<file path="config.mk">
export PLATFORM = ihp-sg13g2
export DESIGN_NAME = multiword_addsub_seq
export DESIGN_NICKNAME = d
export VERILOG_FILES = /design/src/rtl/multiword_addsub_seq_pkg.sv /design/src/rtl/multiword_addsub_seq_cla.sv /design/src/rtl/multiword_addsub_seq.sv
export SDC_FILE = /design/constraint.sdc
export NUM_CORES = 1
export LEC_CHECK = 0
export ABC_AREA = 1
export BUFFER_PORTS_ARGS = -buffer_cell sg13g2_buf_2
export CORE_UTILIZATION = 50
export CTS_CLUSTER_SIZE = 7
export DETAILED_ROUTE_END_ITERATION = 8
export GPL_TIMING_DRIVEN = 1
export PLACE_DENSITY = 0.74
export SLEW_MARGIN = 20
export SYNTH_ARGS = -nofsm -noshare
export SYNTH_HDL_FRONTEND = slang
export SYNTH_SLANG_ARGS = --single-unit
</file>
<file path="constraint.sdc">
create_clock -name clk -period 10.8 [get_ports clk]
set_input_delay 1.62 -clock clk [delete_from_list [all_inputs] [get_ports clk]]
set_output_delay 1.62 -clock clk [all_outputs]
set_load 0.05 [all_outputs]
</file>
<file path="src/rtl/multiword_addsub_seq_pkg.sv">
// Shared definitions for the sequential multi-word adder/subtractor:
// FSM state encoding, default geometry and the slice-counter width helper.
package mwaddsub_pkg;

  typedef enum logic [1:0] {
    IDLE = 2'd0,
    RUN  = 2'd1,
    DONE = 2'd2
  } state_e;

  localparam int M_DEFAULT = 32;
  localparam int W_DEFAULT = 4;

  // Width needed to count W slices; never narrower than one bit.
  function automatic int clog2(input int n);
    int r;
    r = 0;
    for (int i = 0; i < 32; i++) begin
      if ((1 << r) < n) r = r + 1;
    end
    return (r < 1) ? 1 : r;
  endfunction

endpackage

</file>
<file path="src/rtl/multiword_addsub_seq_cla.sv">
// M-bit carry-lookahead adder-subtractor (M = 8 * 4^k): 4-bit lookahead
// groups chained by group generate/propagate. cout is the raw carry out.
module claAddSub32Pow4
  import mwaddsub_pkg::*;
#(
  parameter int M = M_DEFAULT
) (
  input  logic [M-1:0] a,
  input  logic [M-1:0] b,
  input  logic         sub,
  input  logic         cin,
  output logic [M-1:0] sum,
  output logic         cout,
  output logic         v
);

  localparam int NG = M / 4;

  logic [M-1:0] b_eff;
  logic [M-1:0] p;
  logic [M-1:0] g;
  logic [M:0]   c;
  logic         cg;
  logic         grp_g;
  logic         grp_p;

  assign b_eff = b ^ {M{sub}};
  assign p     = a ^ b_eff;
  assign g     = a & b_eff;

  // Only cg (group carry) is carried across loop iterations; in-group
  // carries are expanded directly from it.
  always_comb begin
    c     = '0;
    cg    = cin | sub;
    grp_g = 1'b0;
    grp_p = 1'b0;
    c[0]  = cg;
    for (int j = 0; j < NG; j++) begin
      c[4*j+1] = g[4*j] | (p[4*j] & cg);
      c[4*j+2] = g[4*j+1] | (p[4*j+1] & g[4*j]) | (p[4*j+1] & p[4*j] & cg);
      c[4*j+3] = g[4*j+2] | (p[4*j+2] & g[4*j+1])
               | (p[4*j+2] & p[4*j+1] & g[4*j])
               | (p[4*j+2] & p[4*j+1] & p[4*j] & cg);
      grp_g = g[4*j+3] | (p[4*j+3] & g[4*j+2])
            | (p[4*j+3] & p[4*j+2] & g[4*j+1])
            | (p[4*j+3] & p[4*j+2] & p[4*j+1] & g[4*j]);
      grp_p = &p[4*j +: 4];
      cg = grp_g | (grp_p & cg);
      c[4*j+4] = cg;
    end
  end

  assign sum  = p ^ c[M-1:0];
  assign cout = c[M];
  assign v    = c[M] ^ c[M-1];

endmodule

</file>
<file path="src/rtl/multiword_addsub_seq.sv">
// Sequential N = M*W bit adder/subtractor: one M-bit slice per cycle, LSW
// first. Optional z/n flags enabled by macro MWADDSUB_FLAGS_EN.
//
// state | meaning
// IDLE  | waiting for operands, in_ready = 1, outputs hold last result
// RUN   | slice k fed through the CLA, carry kept raw between slices
// DONE  | result presented, out_valid = 1 until out_ready or abort
module multiword_addsub_seq
  import mwaddsub_pkg::*;
#(
  parameter int M = M_DEFAULT,
  parameter int W = W_DEFAULT
) (
  input  logic           clk,
  input  logic           rst_n,
  input  logic           in_valid,
  output logic           in_ready,
  input  logic           sub,
  input  logic           cin,
  input  logic [M*W-1:0] x,
  input  logic [M*W-1:0] y,
  output logic           out_valid,
  input  logic           out_ready,
  input  logic           abort,
  output logic [M*W-1:0] out,
  output logic           cout,
  output logic           v,
  output logic           z,
  output logic           n
);

  localparam int N  = M * W;
  localparam int KW = clog2(W);
  localparam logic [KW-1:0] K_LAST = KW'(W - 1);

  localparam logic [1:0] S_IDLE = IDLE;
  localparam logic [1:0] S_RUN  = RUN;
  localparam logic [1:0] S_DONE = DONE;

  logic [1:0]    state_q, state_d;
  logic [KW-1:0] k_q, k_d;
  logic          c_q, c_d;
  logic          sub_q, sub_d;
  logic [N-1:0]  x_q, x_d;
  logic [N-1:0]  y_q, y_d;
  logic [N-1:0]  acc_q, acc_d;
  logic [N-1:0]  out_q, out_d;
  logic          cout_q, cout_d;
  logic          v_q, v_d;

  logic [M-1:0]  slice_sum;
  logic          slice_cout;
  logic          slice_v;

  claAddSub32Pow4 #(.M(M)) u_cla (
    .a    (x_q[M*k_q +: M]),
    .b    (y_q[M*k_q +: M]),
    .sub  (1'b0),
    .cin  (c_q),
    .sum  (slice_sum),
    .cout (slice_cout),
    .v    (slice_v)
  );

`ifdef MWADDSUB_FLAGS_EN
  logic zacc_q, zacc_d;
  logic z_q, z_d;
  logic n_q, n_d;
`endif

  // Partial sums build up in acc; out only changes when a run completes so
  // an abort leaves the previous result visible.
  always_comb begin
    state_d = state_q;
    k_d     = k_q;
    c_d     = c_q;
    sub_d   = sub_q;
    x_d     = x_q;
    y_d     = y_q;
    acc_d   = acc_q;
    out_d   = out_q;
    cout_d  = cout_q;
    v_d     = v_q;
`ifdef MWADDSUB_FLAGS_EN
    zacc_d  = zacc_q;
    z_d     = z_q;
    n_d     = n_q;
`endif
    case (state_q)
      S_IDLE: begin
        if (in_valid && !abort) begin
          state_d = S_RUN;
          x_d     = x;
          y_d     = y ^ {N{sub}};
          sub_d   = sub;
          k_d     = '0;
          c_d     = sub | cin;
`ifdef MWADDSUB_FLAGS_EN
          zacc_d  = 1'b1;
`endif
        end
      end
      S_RUN: begin
        if (abort) begin
          state_d = S_IDLE;
          k_d     = '0;
        end else begin
          acc_d[M*k_q +: M] = slice_sum;
          c_d = slice_cout;
          k_d = k_q + 1'b1;
`ifdef MWADDSUB_FLAGS_EN
          zacc_d = zacc_q & ~(|slice_sum);
`endif
          if (k_q == K_LAST) begin
            state_d = S_DONE;
            k_d     = '0;
            out_d   = acc_d;
            cout_d  = slice_cout ^ sub_q;
            v_d     = slice_v;
`ifdef MWADDSUB_FLAGS_EN
            z_d     = zacc_q & ~(|slice_sum);
            n_d     = slice_sum[M-1];
`endif
          end
        end
      end
      S_DONE: begin
        if (abort || out_ready) state_d = S_IDLE;
      end
      default: state_d = S_IDLE;
    endcase
  end

  always_ff @(posedge clk or negedge rst_n) begin
    if (!rst_n) begin
      state_q <= S_IDLE;
      k_q     <= '0;
      c_q     <= 1'b0;
      sub_q   <= 1'b0;
      x_q     <= '0;
      y_q     <= '0;
      acc_q   <= '0;
      out_q   <= '0;
      cout_q  <= 1'b0;
      v_q     <= 1'b0;
    end else begin
      state_q <= state_d;
      k_q     <= k_d;
      c_q     <= c_d;
      sub_q   <= sub_d;
      x_q     <= x_d;
      y_q     <= y_d;
      acc_q   <= acc_d;
      out_q   <= out_d;
      cout_q  <= cout_d;
      v_q     <= v_d;
    end
  end

`ifdef MWADDSUB_FLAGS_EN
  always_ff @(posedge clk or negedge rst_n) begin
    if (!rst_n) begin
      zacc_q <= 1'b0;
      z_q    <= 1'b0;
      n_q    <= 1'b0;
    end else begin
      zacc_q <= zacc_d;
      z_q    <= z_d;
      n_q    <= n_d;
    end
  end

  assign z = z_q;
  assign n = n_q;
`else
  assign z = 1'b0;
  assign n = 1'b0;
`endif

  assign in_ready  = (state_q == S_IDLE);
  assign out_valid = (state_q == S_DONE);
  assign out       = out_q;
  assign cout      = cout_q;
  assign v         = v_q;

endmodule
</file>
---- Word level (Yosys, flattened, before mapping) ----
Cells that the tools add are included.
storage, ports and cells
  latch bits .............................. 0
  memories kept ........................... 0
  output and inout port bits .............. 134
  logic and storage cells ................. 263
  register bits after elaboration ......... 520
  bits of input ports ..................... 263
  RAM bits ................................ 0
  bits in read-only memories .............. 0
operators by class
  equal/unequal tests ..................... 7
  bitwise operators ....................... 208
  multiply operators ...................... 0
  shifts and indexed selects .............. 4
  divide/modulo/power cells ............... 0
  multiplexer cells ....................... 13
  reductions and logical operators ........ 19
  $lt $le $gt $ge ......................... 0
  add/subtract/negate cells ............... 2
operators with widths
  cell                         count
  $shiftx A128 B8 Y32          2
  $bwmux W128                  1
  $shift A32 B34 Y128 const A  1
  $shiftx A32 B34 Y128         1
  $xor A128 B128 Y128          1
  $and A1 B1 Y1                120
  $or A1 B1 Y1                 81
  $xor A32 B32 Y32             2
  $neg A7 Y34                  1
  $and A32 B32 Y32             1
  $reduce_and A4 Y1            8
  $mux W2                      7
  $reduce_and A3 Y1            3
  $pmux W2 S3                  1
  $reduce_and A2 Y1            3
  $eq A2 B2 Y1 const B         2
  $ne A2 B1 Y1 const B         2
  $pmux W2 S2                  1
  $ne A3 B3 Y1 const B         1
  $add A2 B1 Y2 const B        1
  $eq A2 B1 Y1 const B         1
  $logic_not A2 Y1             1
  $mux W1                      2
  $ne A2 B2 Y1 const B         1
  other kinds (7)              8

---- Logic depth before layout (Yosys ltp) ----
Gate-level depths: netlist of the first run.
  depth after elaboration ................. 24
  gate-level depth with buffers ........... 61
  gate-level depth less buffers ........... 59

---- Cells and area by module ----
A second synthesis of the first run with hierarchy kept.
second synthesis, totals
  cells, all modules ...................... 2876
  area total of the unflattened synthesis .. 45090.3 um^2
modules (own cells, without submodules)
  module                area each (um^2)  times used  sequential area each (um^2)  cells each
  multiword_addsub_seq  42620.9           1           23906.5                      2648
  claAddSub32Pow4       2469.4            1           0.0                          228

---- Worst setup path before layout of the first run ----
Ideal clock, no wire load.
  path type ............................... register -> register
  start ................................... reg k_q[1]
  end ..................................... reg out_q[30] (netlist: out[30])
  cell stages (with the launch flop) ...... 58
  path buffers ............................ 3
  required time ........................... 10.672 ns
  clock period less this slack ............ 3.833 ns
  arrival time ............................ 3.704 ns
  setup time .............................. 0.128 ns
  path slack .............................. 6.967 ns
  path through ............................ dfrbpq_1 -> buf_8 -> buf_16 -> nor2_2 -> buf_8 -> nand2_1 -> o21ai_1 -> nor2_1 -> nand2_2 -> nand2_2 -> o21ai_1 -> nand2_1 -> nand2_2 -> nand2_2 -> nand2_2 -> nand2_1 -> nand2_2 -> nand2_2 -> [... 22 more ...] -> nand2_2 -> nand2_1 -> nand2_2 -> nand2_2 -> nand3_1 -> nand3_1 -> nand2_2 -> nand2_1 -> nand2_2 -> nand2_2 -> nand3_1 -> nand3_1 -> nand2_2 -> nand2_1 -> nand2_2 -> xor2_1 -> a21oi_2 -> o21ai_1
on the way
  word-level cells in the longest chain between the ends .. 24
  elaborated cells on any way between the ends .. 208
  those cells by class .................... 1 x add/sub; 1 x eq/ne; 4 x shift; 1 x mux; 193 x bitwise; 8 x reduce/logical
RTL lines
  element                                               RTL line                                                                                        source
  from (decl)                                           multiword_addsub_seq.sv:41                                                                      logic [KW-1:0] k_q, k_d;
  from (signal assigned)                                multiword_addsub_seq.sv:148                                                                     k_q <= k_d;
  $shiftx A128 B8 Y32 (on tied branches)                multiword_addsub_seq.sv:56, multiword_addsub_seq.sv:57
  $xor A32 B32 Y32 or $and A32 B32 Y32 (tied branches)  multiword_addsub_seq_cla.sv:28, multiword_addsub_seq_cla.sv:29
  $and A1 B1 Y1 (on tied branches)                      multiword_addsub_seq_cla.sv:45, multiword_addsub_seq_cla.sv:46, multiword_addsub_seq_cla.sv:47
  $or A1 B1 Y1 (tied with other cells)                  multiword_addsub_seq_cla.sv:45                                                                  grp_g = g[4*j+3] | (p[4*j+3] & g[4*j+2])
  $or A1 B1 Y1 or $and A1 B1 Y1 (tied branches)         multiword_addsub_seq_cla.sv:46, multiword_addsub_seq_cla.sv:47
  $or A1 B1 Y1                                          multiword_addsub_seq_cla.sv:47                                                                  | (p[4*j+3] & p[4*j+2] & p[4*j+1] & g[4*j]);
  $or A1 B1 Y1                                          multiword_addsub_seq_cla.sv:49                                                                  cg = grp_g | (grp_p & cg);
  $and A1 B1 Y1                                         multiword_addsub_seq_cla.sv:49
  [... 8 more ...]                                      n/a
  $or A1 B1 Y1                                          multiword_addsub_seq_cla.sv:49
  $and A1 B1 Y1                                         multiword_addsub_seq_cla.sv:49
  $or A1 B1 Y1                                          multiword_addsub_seq_cla.sv:49
  $and A1 B1 Y1 (on tied branches)                      multiword_addsub_seq_cla.sv:40, multiword_addsub_seq_cla.sv:41, multiword_addsub_seq_cla.sv:44
  $or A1 B1 Y1 (on tied branches)                       multiword_addsub_seq_cla.sv:40, multiword_addsub_seq_cla.sv:41, multiword_addsub_seq_cla.sv:44
  $xor A32 B32 Y32                                      multiword_addsub_seq_cla.sv:54                                                                  assign sum = p ^ c[M-1:0];
  $shiftx A32 B34 Y128                                  multiword_addsub_seq.sv:108                                                                     acc_d[M*k_q +: M] = slice_sum;
  $bwmux W128                                           multiword_addsub_seq.sv:108
  to (signal assigned)                                  multiword_addsub_seq.sv:154                                                                     out_q <= out_d;
  to (decl)                                             multiword_addsub_seq.sv:47                                                                      logic [N-1:0] out_q, out_d;
Parallel ways exist; a longest one is shown, timed or not.
A chain may end at the register's enable or synchronous reset.

---- Worst setup path in the final report of the first run ----
  start ................................... reg k_q[0]
  end ..................................... reg out_q[30] (netlist: out[30])
Same word-level chain as after synthesis.

==> results of run 1 <==
-- cells by family (layout without fill, tap and decap cells) --
logic type,count (synthesis),in the layout
flops,488,488
buf+inv,233,859
compound gates,546,546
other cells,1,2
mux,126,126
simple gates,756,756
xor+xnor,176,176
-- cell type report --
class	instances	area [sq um]
clock buffers	97	4400
tie cells	2	14.52
repair buffers	694	5752
clock inverters	1	7.258
fillers	4093	32610
flip-flops and latches	488	23910
inverters	67	373.8
multi-input cells	1604	15950
-- worst reg2reg max path, delay by kind of cell, from the launching register on --
kind	cells	stage delay, ns
simple gates	45	2.97
buf+inv	4	0.80
xor+xnor	2	0.43
compound gates	2	0.24
flops	1	0.22
-- sequential cells by signal, summed over array words and instances (netlist names) --
register,count
acc_q,96
c_q,1
cout,1
k_q,2
out,128
state_q,2
sub_q,1
v,1
x_q,128
y_q,128
-- stage by stage --
stage	power [mW]	instances	utilization, %	area, sq um	hold slack, ns
3_5_place_dp	4.548	2855	55.41	46000	0.2812
6_report	6.417	2953	60.72	50400	0.2875
4_1_cts	6.434	2953	60.72	50400	0.2888
2_1_floorplan	4.055	2327	-	41920	0.2675
3_3_place_gp	4.500	2855	55.41	46000	0.2779
5_1_grt	6.671	2953	60.72	50400	0.2979
-- cells in the mapped netlist (7+ instances only) --
cell,n
dfrbpq_1,488
nand2_1,391
o21ai_1,235
a21oi_1,223
nor2_1,145
xnor2_1,133
mux2_1,126
buf_1,120
nor2b_1,100
a22oi_1,76
nand3_1,69
inv_1,64
xor2_1,43
nand2_2,32
buf_4,19
buf_8,14
nand2b_1,12
a221oi_1,7
dlygate4sd2_1,7
-- power by group through the flow --
stage / clock network, mW / logic, mW / registers [mW]
floorplan: 0 / 0.775 / 3.28
global placement: 0 / 1.31 / 3.19
detailed placement: 0 / 1.35 / 3.20
CTS: 1.89 / 1.36 / 3.19
global route: 1.96 / 1.49 / 3.22
finish: 1.88 / 1.35 / 3.19
-- path summary, 6_finish.rpt --
check | startpoint | end | slack, ns | depth (start not counted)
max | k_q[0]$_DFFE_PN0P_ | out[30]$_DFFE_PN0P_ | 6.01 | 53
min | y_q[13]$_DFFE_PN0P_ | y_q[13]$_DFFE_PN0P_ | 0.29 | 2
max reg2reg | k_q[0]$_DFFE_PN0P_ | out[30]$_DFFE_PN0P_ | 6.01 | 53
min reg2reg | y_q[13]$_DFFE_PN0P_ | y_q[13]$_DFFE_PN0P_ | 0.29 | 2
max in group asynchronous | rst_n | acc_q[41]$_DFFE_PN0P_ | 7.48 | 8
min in group asynchronous | rst_n | y_q[125]$_DFFE_PN0P_ | 1.54 | 1
-- routing by layer --
layer | share of wire [%] | vias to the layer above | GRT usage (%)
Metal5 | 0.052 | - | 0
Metal4 | 3.2 | 2 | 0.2935
Metal3 | 47 | 413 | 19.27
Metal2 | 50 | 8615 | 27.00
Metal1 | - | 9419 | -
==> results_dict.tcl, run 1 <==
set metrics [dict create \
    grt_pass1_vias 19240 \
    max-vdd-ir-drop_mv 2.010 \
    crit_path_frequent_cell "nand2_2" \
    grt.total_usage_pct 11.46 \
    internal_power_mw 4.793 \
    crit_family "simple AND/OR/NAND/NOR gates" \
    die_w_um 324.5 \
    netlist_area_sq_um 41910 \
    p_clk_share_pct 29.3 \
    clockBufferDepth 3 \
    yosys.area_share.simple_pct 14.21 \
    wl_metal2_um 47020 \
    finalCritPeriodShare_pct 44.38 \
    ys_seq_elements 488 \
    metal4WireLength_um 2992 \
    coreArea_sq_um 83010 \
    synth_seq_area_share_pct 57.05 \
    worst-slew-pin-transition_ns 0.4235 \
    area_growth_pct 20.26 \
    cts_num_sinks 488 \
    post-route-min-period_ns 4.794 \
    drt_iter0_markers 1095 \
    setup_ws_ns 6.006 \
    final_cell_mix "488 x dfrbpq_1, 394 x buf_2, 391 x nand2_1" \
    final_common_cell "dfrbpq_1" \
    dpl_worst_slack_ns 6.046 \
    cts_resized 0 \
    hp-class "reg -> reg" \
    cpPeakStageDelay_ns 0.26 \
    synthMuxAreaShare_pct 5.455 \
    die_area_sq_um 105300 \
    dr.pass1.iters 5 \
    antenna_found_initial 0 \
    vias 18450 \
    pwr-share-seq_pct 49.6 \
    wl_um 94170 \
    finalMaxSlewViolations 0 \
    taps 0 \
    p_leak_nw 2433 \
    rsz0062_at_grt "no" \
    fmax_mhz 208.6 \
    setup_viol 0 \
    synth-xor-area-share_pct 6.096 \
    insertion_delay_ns 0.32 \
    gr-total-overflow 0 \
    clk_pin_slew_ns 0.02 \
    place_congestion 0.5906 \
    share_comb_of_total_power_pct 21.0 \
    nNetsFinal 3207 \
    cts_root_buffer "buf_16" \
    viasPerCell 6.248 \
    switching_share_pct 25.27 \
    clock_skew_ns 0.006716 \
    synth_top_area_cell "dfrbpq_1" \
    antenna_left 0 \
    synth_area_per_cell_sq_um 18.02 \
    postCtsSetupRepairBufs 0 \
    synth_cell_types 31 \
    dp_hpwl_um 75620 \
    netlist.area_leader.share_pct 57.05 \
    synth-compound-area-share_pct 12.29 \
    grt_max_degree 17 \
    violations "max-fanout violations" \
    outcome "finished, violations left" \
    start_kind "flip-flop" \
    grt_pass1_wl_um 141700 \
    hold_viol 0 \
    drv_fanout 1 \
    synth.area.top_cells "dfrbpq_1 57%, nand2_1 6.8%, mux2_1 5.5%, o21ai_1 5.1%, a21oi_1 4.8%" \
    synth-warning-count 1 \
    path_class "reg -> reg" \
    cts_buffers 87 \
    crit_fanout 8 \
    critical_path.endpoint_type "flip-flop" \
    worst_ep_required_time_ns 10.98 \
    wire_per_inst_um 31.89 \
    diodes 0 \
    maxCapViolCount 0 \
    start_util_pct 50.49 \
    arrival_ns 4.97 \
    die_h_um 324.5 \
    routed-wl-metal3_um 44100 \
    holdBufCountCts 0 \
    timing.critical_path.buf_inv 4 \
    slew_headroom_pct 83.11 \
    syn_inst 2326 \
    ios 397 \
    synth_comb_area_leader "simple AND/OR/NAND/NOR gates" \
    port_buffers 394 \
    htreeDepth 4 \
    drc_errors 0 \
    p_sw_mw 1.621 \
    cpMaxStageDelayCell "xor2_1" \
    std_cell_rows 76 \
    synthFlopType "dfrbpq_1" \
    drive_gt1_share_pct 18.05 \
    setup_tns_ns 0 \
    p_per_area_nw_per_um2 127.3 \
    cts_tree "built" \
]
No activity file was read; power rests on OpenSTA's default activity.
==> inputs of run 2 (changes only) <==
Settings changed: ABC_AREA 1 to 0, PLACE_DENSITY 0.74 to 0.77.
Clock period 10.8 ns to 3.85 ns, I/O delays scaled along.
==> run 2 against run 1 <==
Against the previous run:
- the flow still finishes with violations (max-fanout violations)
- power grew to 2.8 times the previous value
- non-clock buffer count down 44
- first-iteration DRC count down 11%
- clock-buffer cell count did not move
- synthesized cell count is 16% lower
- register-to-register slack got worse by 5.7 ns
- utilization decreased by 0.30 points
- cell count is 14% lower
- critical path type unchanged
- largest power group unchanged
==> results_dict.tcl, run 2 <==
set metrics [dict create \
    min_path_cells 2 \
    finalMaxSlewViolations 0 \
    violations "max-fanout violations" \
    p_leak_nw 2477 \
    synth.area.top_cells "dfrbpq_1 57%, mux2_1 10%, xnor2_1 6.0%, mux4_1 5.9%, o21ai_1 5.6%" \
    clock_skew_ns 0.007772 \
    ios 397 \
    diodes 0 \
    cts_root_buffer "buf_16" \
    multi_input_area_sq_um 16100 \
    cts_num_sinks 488 \
    clk_pin_slew_ns 0.02 \
    min_to "acc_q[39]$_DFFE_PN0P_" \
    max-vdd-ir-drop_mv 15.71 \
    dpl_worst_slack_ns 0.3455 \
    synth-warning-count 1 \
    worst_ep_required_time_ns 4.04 \
    rr_startpoint "k_q[1]$_DFFE_PN0P_" \
    drv_fanout 1 \
    fin_util_pct 60.41 \
    reg2reg_depth 15 \
    p_clk_share_pct 29.2 \
    worst-slew-pin-transition_ns 0.4906 \
    maxCapViolCount 0 \
    switching_share_pct 24.80 \
    hold_viol 0 \
    post-route-min-period_ns 3.584 \
    coreArea_sq_um 82740 \
    antenna_found_initial 0 \
    dp_hpwl_um 71670 \
    start_util_pct 50.38 \
    p_per_area_nw_per_um2 360.9 \
    crit_path_frequent_cell "o21ai_1" \
    fin_area_sq_um 49980 \
    postCtsSetupRepairBufs 0 \
    final_cell_mix "488 x dfrbpq_1, 397 x buf_2, 272 x nand2_1" \
    pwr-share-seq_pct 50.0 \
    grt_pass1_vias 17400 \
    wire_per_inst_um 35.44 \
    drt_iter0_markers 977 \
    gr-total-overflow 0 \
    placed_cell_area_sq_um 45580 \
    cts_resized 0 \
    synthFlopType "dfrbpq_1" \
    insertion_delay_ns 0.33 \
    drc_errors 0 \
    holdBufCountCts 0 \
    port_buffers 394 \
    setup_viol 0 \
    finalPower_mw 18.04 \
    netlist_area_sq_um 41680 \
    p_sw_mw 4.474 \
    std_cell_rows 76 \
    nNetsFinal 2779 \
    fill_cells 3860 \
    grt_pass1_wl_um 131500 \
    synth.most_common_cell "dfrbpq_1" \
    setup_ws_ns 0.2657 \
    cpMaxStageDelayCell "a221oi_1" \
    drive_gt1_share_pct 19.84 \
    clockBufferDepth 3 \
    cts_tree "built" \
    setup_tns_ns 0 \
    grt.total_usage_pct 10.93 \
    netlist.area_leader.share_pct 57.35 \
    hold-worst-slack_ns 0.2795 \
    fmax_mhz 279.0 \
    synth_area_per_cell_sq_um 21.33 \
    die_area_sq_um 104800 \
    rr_endpoint "acc_q[63]$_DFFE_PN0P_" \
    critical_path.endpoint_type "flip-flop" \
    place_congestion 0.6083 \
    die_w_um 323.7 \
    rsz0062_at_grt "no" \
    finalCritPeriodShare_pct 93.10 \
    grt_max_degree 17 \
    final_cell_count_no_fill 2525 \
    cts_buffers 87 \
    antenna_left 0 \
    synth_top_area_cell "dfrbpq_1" \
    vias 16400 \
    start_kind "flip-flop" \
    dp.cells 2427 \
    synth_seq_area_share_pct 57.35 \
    synth_commonest_cells "488 x dfrbpq_1, 272 x nand2_1, 258 x o21ai_1" \
    internal_power_mw 13.56 \
    syn_inst 1954 \
    crit_fanout 7 \
    worstHoldStart "acc_q[39]$_DFFE_PN0P_" \
    taps 0 \
    dr.pass1.iters 5 \
    synth_cell_types 33 \
    share_comb_of_total_power_pct 20.8 \
    arrival_ns 3.77 \
    final_common_cell "dfrbpq_1" \
    ys_seq_elements 488 \
    wl_um 89480 \
    hp-class "reg -> reg" \
    die_h_um 323.7 \
    slew_headroom_pct 80.43 \
    r2r_slack_ns 0.27 \
    path_class "reg -> reg" \
    cpPeakStageDelay_ns 0.44 \
    area_growth_pct 19.92 \
    viasPerCell 6.495 \
    outcome "finished, violations left" \
    htreeDepth 4 \
    ff_latch_area_sq_um 23910 \
    path_cells "buf_2 -> buf_1 -> buf_1 -> mux4_1 -> nor2_1 -> nor3_1 -> o21ai_1 -> a21oi_1 -> a221oi_1 -> o21ai_1 -> a22oi_1 -> nor3_2 -> nor3_2 -> xnor2_1 -> o21ai_1" \
]
## run 2: cell count changes after synthesis, sizes merged, moves of 38 or more
cell   previous run  this run
mux2            126       229
nand2           423       272
nand3            69        31
nor2            147        58
nor2b           100         4
a22oi            76         6
inv              67        21
a21oi           227        44
xnor2           133       172
mux4              0        64
## run 2: worst max-delay path: cells and delay by family (launching register included)
family | cells | cell delay (ns)
flip-flops | 1 | 0.32
AND/OR/NAND/NOR | 4 | 0.49
XOR/XNOR | 1 | 0.28
buffers and inverters | 3 | 0.78
AO/OA/AOI/OAI | 6 | 1.21
multiplexers | 1 | 0.35
## run 2: worst max-delay path by stage
stage / startpoint / endpoint / depth (start not counted)
6_report: k_q[1]$_DFFE_PN0P_ / acc_q[63]$_DFFE_PN0P_ / 15
5_1_grt: k_q[1]$_DFFE_PN0P_ / acc_q[31]$_DFFE_PN0P_ / 15
4_1_cts: k_q[1]$_DFFE_PN0P_ / acc_q[31]$_DFFE_PN0P_ / 15
3_5_place_dp: k_q[1]$_DFFE_PN0P_ / acc_q[31]$_DFFE_PN0P_ / 15
3_3_place_gp: k_q[1]$_DFFE_PN0P_ / acc_q[95]$_DFFE_PN0P_ / 15
2_1_floorplan: k_q[1]$_DFFE_PN0P_ / acc_q[31]$_DFFE_PN0P_ / 18
## run 2: routing by layer
layer	wire length, um	global-route usage [%]	share of wire, %
Metal3	42840	18.88	48
Metal4	2814	0.4225	3.1
Metal5	0	0	0
Metal2	43820	24.92	49
## run 2: kinds of logic (layout without fill, tap and decap cells)
| family | count (synthesis) | after routing | share of synthesized area, % |
|---|---|---|---|
| compound gates | 343 | 343 | 7.848 |
| xor+xnor | 190 | 190 | 6.616 |
| buf+inv | 199 | 769 | 3.992 |
| flops | 488 | 488 | 57.35 |
| mux | 293 | 293 | 15.82 |
| other cells | 1 | 2 | 0.01741 |
| simple gates | 440 | 440 | 8.353 |
## run 2: power groups by stage
stage	Sequential (mW)	Clock (mW)	Combinational [mW]
after floorplan	9.16	0	2.39
after global placement	9.03	0	3.65
after detailed placement	9.05	0	3.77
after CTS	9.02	5.29	3.80
after global routing	9.11	5.47	4.14
final	9.01	5.27	3.76
## run 2: area by class of cell
class,instances,share of cell area [%]
Multi-Input combinational cell,1266,32.22
Clock inverter,1,0.01452
Timing Repair Buffer,650,10.88
Inverter,21,0.2287
Tie cell,2,0.02904
Clock buffer,97,8.802
Sequential cell,488,47.83
==> inputs of run 3 (changes only) <==
Settings changed: PLACE_DENSITY 0.77 to 0.76, SYNTH_HIERARCHICAL set to 1.
==> run 3 against run 2 <==
Against the previous run:
- the run still ends with max-fanout violations unresolved
- routed wire length is 4.0% higher
- global-route usage is 0.43 points lower
- utilization is 2.0 points lower
- hold slack better by 0.026 ns
- non-clock buffer count is 29 higher
- via count is 3.6% higher
- synthesized cell count is 3.5% higher
- clock-buffer cell count stayed put
- flip-flop and latch count stayed put
==> results_dict.tcl, run 3 <==
set metrics [dict create \
    viasPerCell 6.499 \
    p_per_area_nw_per_um2 349.0 \
    slew_headroom_pct 62.35 \
    synth.area.top_cells "dfrbpq_1 53%, mux2_1 14%, xnor2_1 6.3%, mux4_1 5.4%, a21oi_1 3.5%" \
    diodes 0 \
    die_w_um 335.7 \
    synth-warning-count 4 \
    synth.most_common_cell "dfrbpq_1" \
    gr-total-overflow 0 \
    clock_skew_ns 0.01001 \
    fmax_mhz 273.4 \
    wl_um 93030 \
    p_leak_nw 2774 \
    std_cell_rows 79 \
    arrival_ns 3.86 \
    placed_cell_area_sq_um 47660 \
    cts_num_sinks 488 \
    drc_errors 0 \
    antenna_left 0 \
    synth_area_per_cell_sq_um 22.35 \
    coreArea_sq_um 89730 \
    worst_ep_required_time_ns 4.06 \
    syn_inst 2023 \
    place_congestion 0.6114 \
    wire_per_inst_um 35.58 \
    cpPeakStageDelay_ns 0.35 \
    nNetsFinal 2869 \
    worst-slew-pin-transition_ns 0.9441 \
    violations "max-fanout violations" \
    vias 17000 \
    cts_root_buffer "buf_16" \
    dpl_worst_slack_ns -0.2375 \
    die_area_sq_um 112700 \
    setup_viol 0 \
    hp-class "reg -> reg" \
    grt_pass1_wl_um 137400 \
    grt_max_degree 81 \
    start_kind "flip-flop" \
    cts_tree "built" \
    synth_commonest_cells "488 x dfrbpq_1, 360 x mux2_1, 195 x xnor2_1" \
    final_common_cell "dfrbpq_1" \
    grt.total_usage_pct 10.50 \
    setup_ws_ns 0.1924 \
    ys_seq_elements 488 \
    crit_family "compound AO/OA/AOI/OAI gates" \
    netlist_area_sq_um 45220 \
    synth_seq_area_share_pct 52.87 \
    htreeDepth 4 \
    finalCritPeriodShare_pct 95.00 \
    synth_top_area_cell "dfrbpq_1" \
    grt_pass1_vias 18060 \
    final_cell_mix "487 x dfrbpq_1, 415 x buf_2, 360 x mux2_1" \
    critical_path.endpoint_type "flip-flop" \
    clk_pin_slew_ns 0.02 \
    path_class "reg -> reg" \
    max-vdd-ir-drop_mv 11.26 \
    maxCapViolCount 0 \
    cpMaxStageDelayCell "mux4_1" \
    drive_gt1_share_pct 20.69 \
    clockBufferDepth 3 \
    hold_viol 0 \
    timing.critical_path.buf_inv 2 \
    fin_area_sq_um 52450 \
    synthFlopType "dfrbpq_1" \
    dp.cells 2477 \
    dp_hpwl_um 72670 \
    ios 397 \
    drt_iter0_markers 1090 \
    cts_buffers 87 \
    final_cell_count_no_fill 2615 \
    crit_fanout 6 \
    dr.pass1.iters 5 \
    drv_fanout 1 \
    netlist.area_leader.share_pct 52.87 \
    port_buffers 394 \
    post-route-min-period_ns 3.658 \
    antenna_found_initial 0 \
    die_h_um 335.7 \
    taps 0 \
    insertion_delay_ns 0.33 \
    start_util_pct 50.40 \
    outcome "finished, violations left" \
    crit_path_frequent_cell "a221oi_1" \
    synth_cell_types 40 \
    finalMaxSlewViolations 0 \
    area_growth_pct 15.99 \
    path_cells "buf_2 -> mux4_1 -> or2_1 -> a22oi_1 -> a221oi_1 -> or4_1 -> a21oi_2 -> nand2_2 -> a21o_1 -> a221oi_1 -> o21ai_1 -> a221oi_1 -> buf_2 -> or3_1 -> nand3b_1 -> o21ai_1 -> or4_1 -> nand4_1 -> xnor2_1 -> mux2_1" \
]
run 3: cell types whose count changed after synthesis, moves of 21 or more:
cell	delta
buf_8	+39
nor2_1	+116
o21ai_1	-192
mux2_1	+131
buf_1	-75
inv_1	+21
nand2_1	-223
a21oi_1	+131
xnor2_1	+23
run 3: kinds of logic (layout without fill, tap and decap cells):
group / Yosys count / in the layout / share of synthesized area, %
xor+xnor: 215 / 215 / 6.901
mux: 424 / 424 / 19.84
simple gates: 384 / 384 / 7.246
flops: 488 / 488 / 52.87
buf+inv: 230 / 820 / 7.162
compound gates: 281 / 281 / 5.973
other cells: 1 / 3 / 0.01605
run 3: worst paths after layout:
check	startpoint	end	slack [ns]	depth (start not counted)
hold reg to reg	y_q[68]$_DFFE_PN0P_	y_q[68]$_DFFE_PN0P_	0.31	2
max in group asynchronous	rst_n	x_q[111]$_DFFE_PN0P_	2.26	5
setup reg to reg	k_q[0]$_DFFE_PN0P_	acc_q[31]$_DFFE_PN0P_	0.19	20
hold / removal	y_q[68]$_DFFE_PN0P_	y_q[68]$_DFFE_PN0P_	0.31	2
min in group asynchronous	rst_n	acc_q[28]$_DFFE_PN0P_	0.70	2
setup / recovery	k_q[0]$_DFFE_PN0P_	acc_q[31]$_DFFE_PN0P_	0.19	20
run 3: what timing repair did:
action	CTS	global route
setup endpoints to repair	18	23
pin swaps	3	9
setup buffers	3	37
hold buffers	0	0
gates cloned	0	0
gates resized for setup	3	18
run 3: metrics by stage:
| stage | hold WS [ns] | total power [mW] | util [%] | TNS, ns |
|---|---|---|---|---|
| 2_1_floorplan | 0.2810 | 11.89 | - | 0 |
| 3_3_place_gp | 0.2944 | 12.86 | 53.11 | -0.1769 |
| 3_5_place_dp | 0.2927 | 13.02 | 53.11 | -2.092 |
| 4_1_cts | 0.3018 | 18.31 | 58.06 | 0 |
| 5_1_grt | 0.3164 | 19.04 | 58.46 | -0.03935 |
| 6_report | 0.3052 | 18.30 | 58.46 | 0 |
run 3: metal layers:
layer,GRT usage (%),up-vias,wire length (um)
Metal1,-,8642,-
Metal2,23.86,7957,45770
Metal3,18.41,395,44880
Metal4,0.1650,2,2370
Metal5,0,-,7
run 3: cell type report:
type	instances	area (sq um)
clock buffer	97	4400
tie	3	21.77
timing repair buffer	679	5773
sequential	488	23910
clock inverter	1	7.258
multi-input combinational	1304	18100
inverter	43	239.5
fill	4265	37280
run 3: worst min-delay path: cells and delay by family, from the launching register on:
family | cells | cell delay [ns]
AO/OA/AOI/OAI | 1 | 0.03
flip-flops | 1 | 0.17
AND/OR/NAND/NOR | 1 | 0.06
run 3: power by group:
part,switching (mW),internal (mW)
registers,0.546,8.49
logic,2.30,1.71
clock network,1.60,3.65
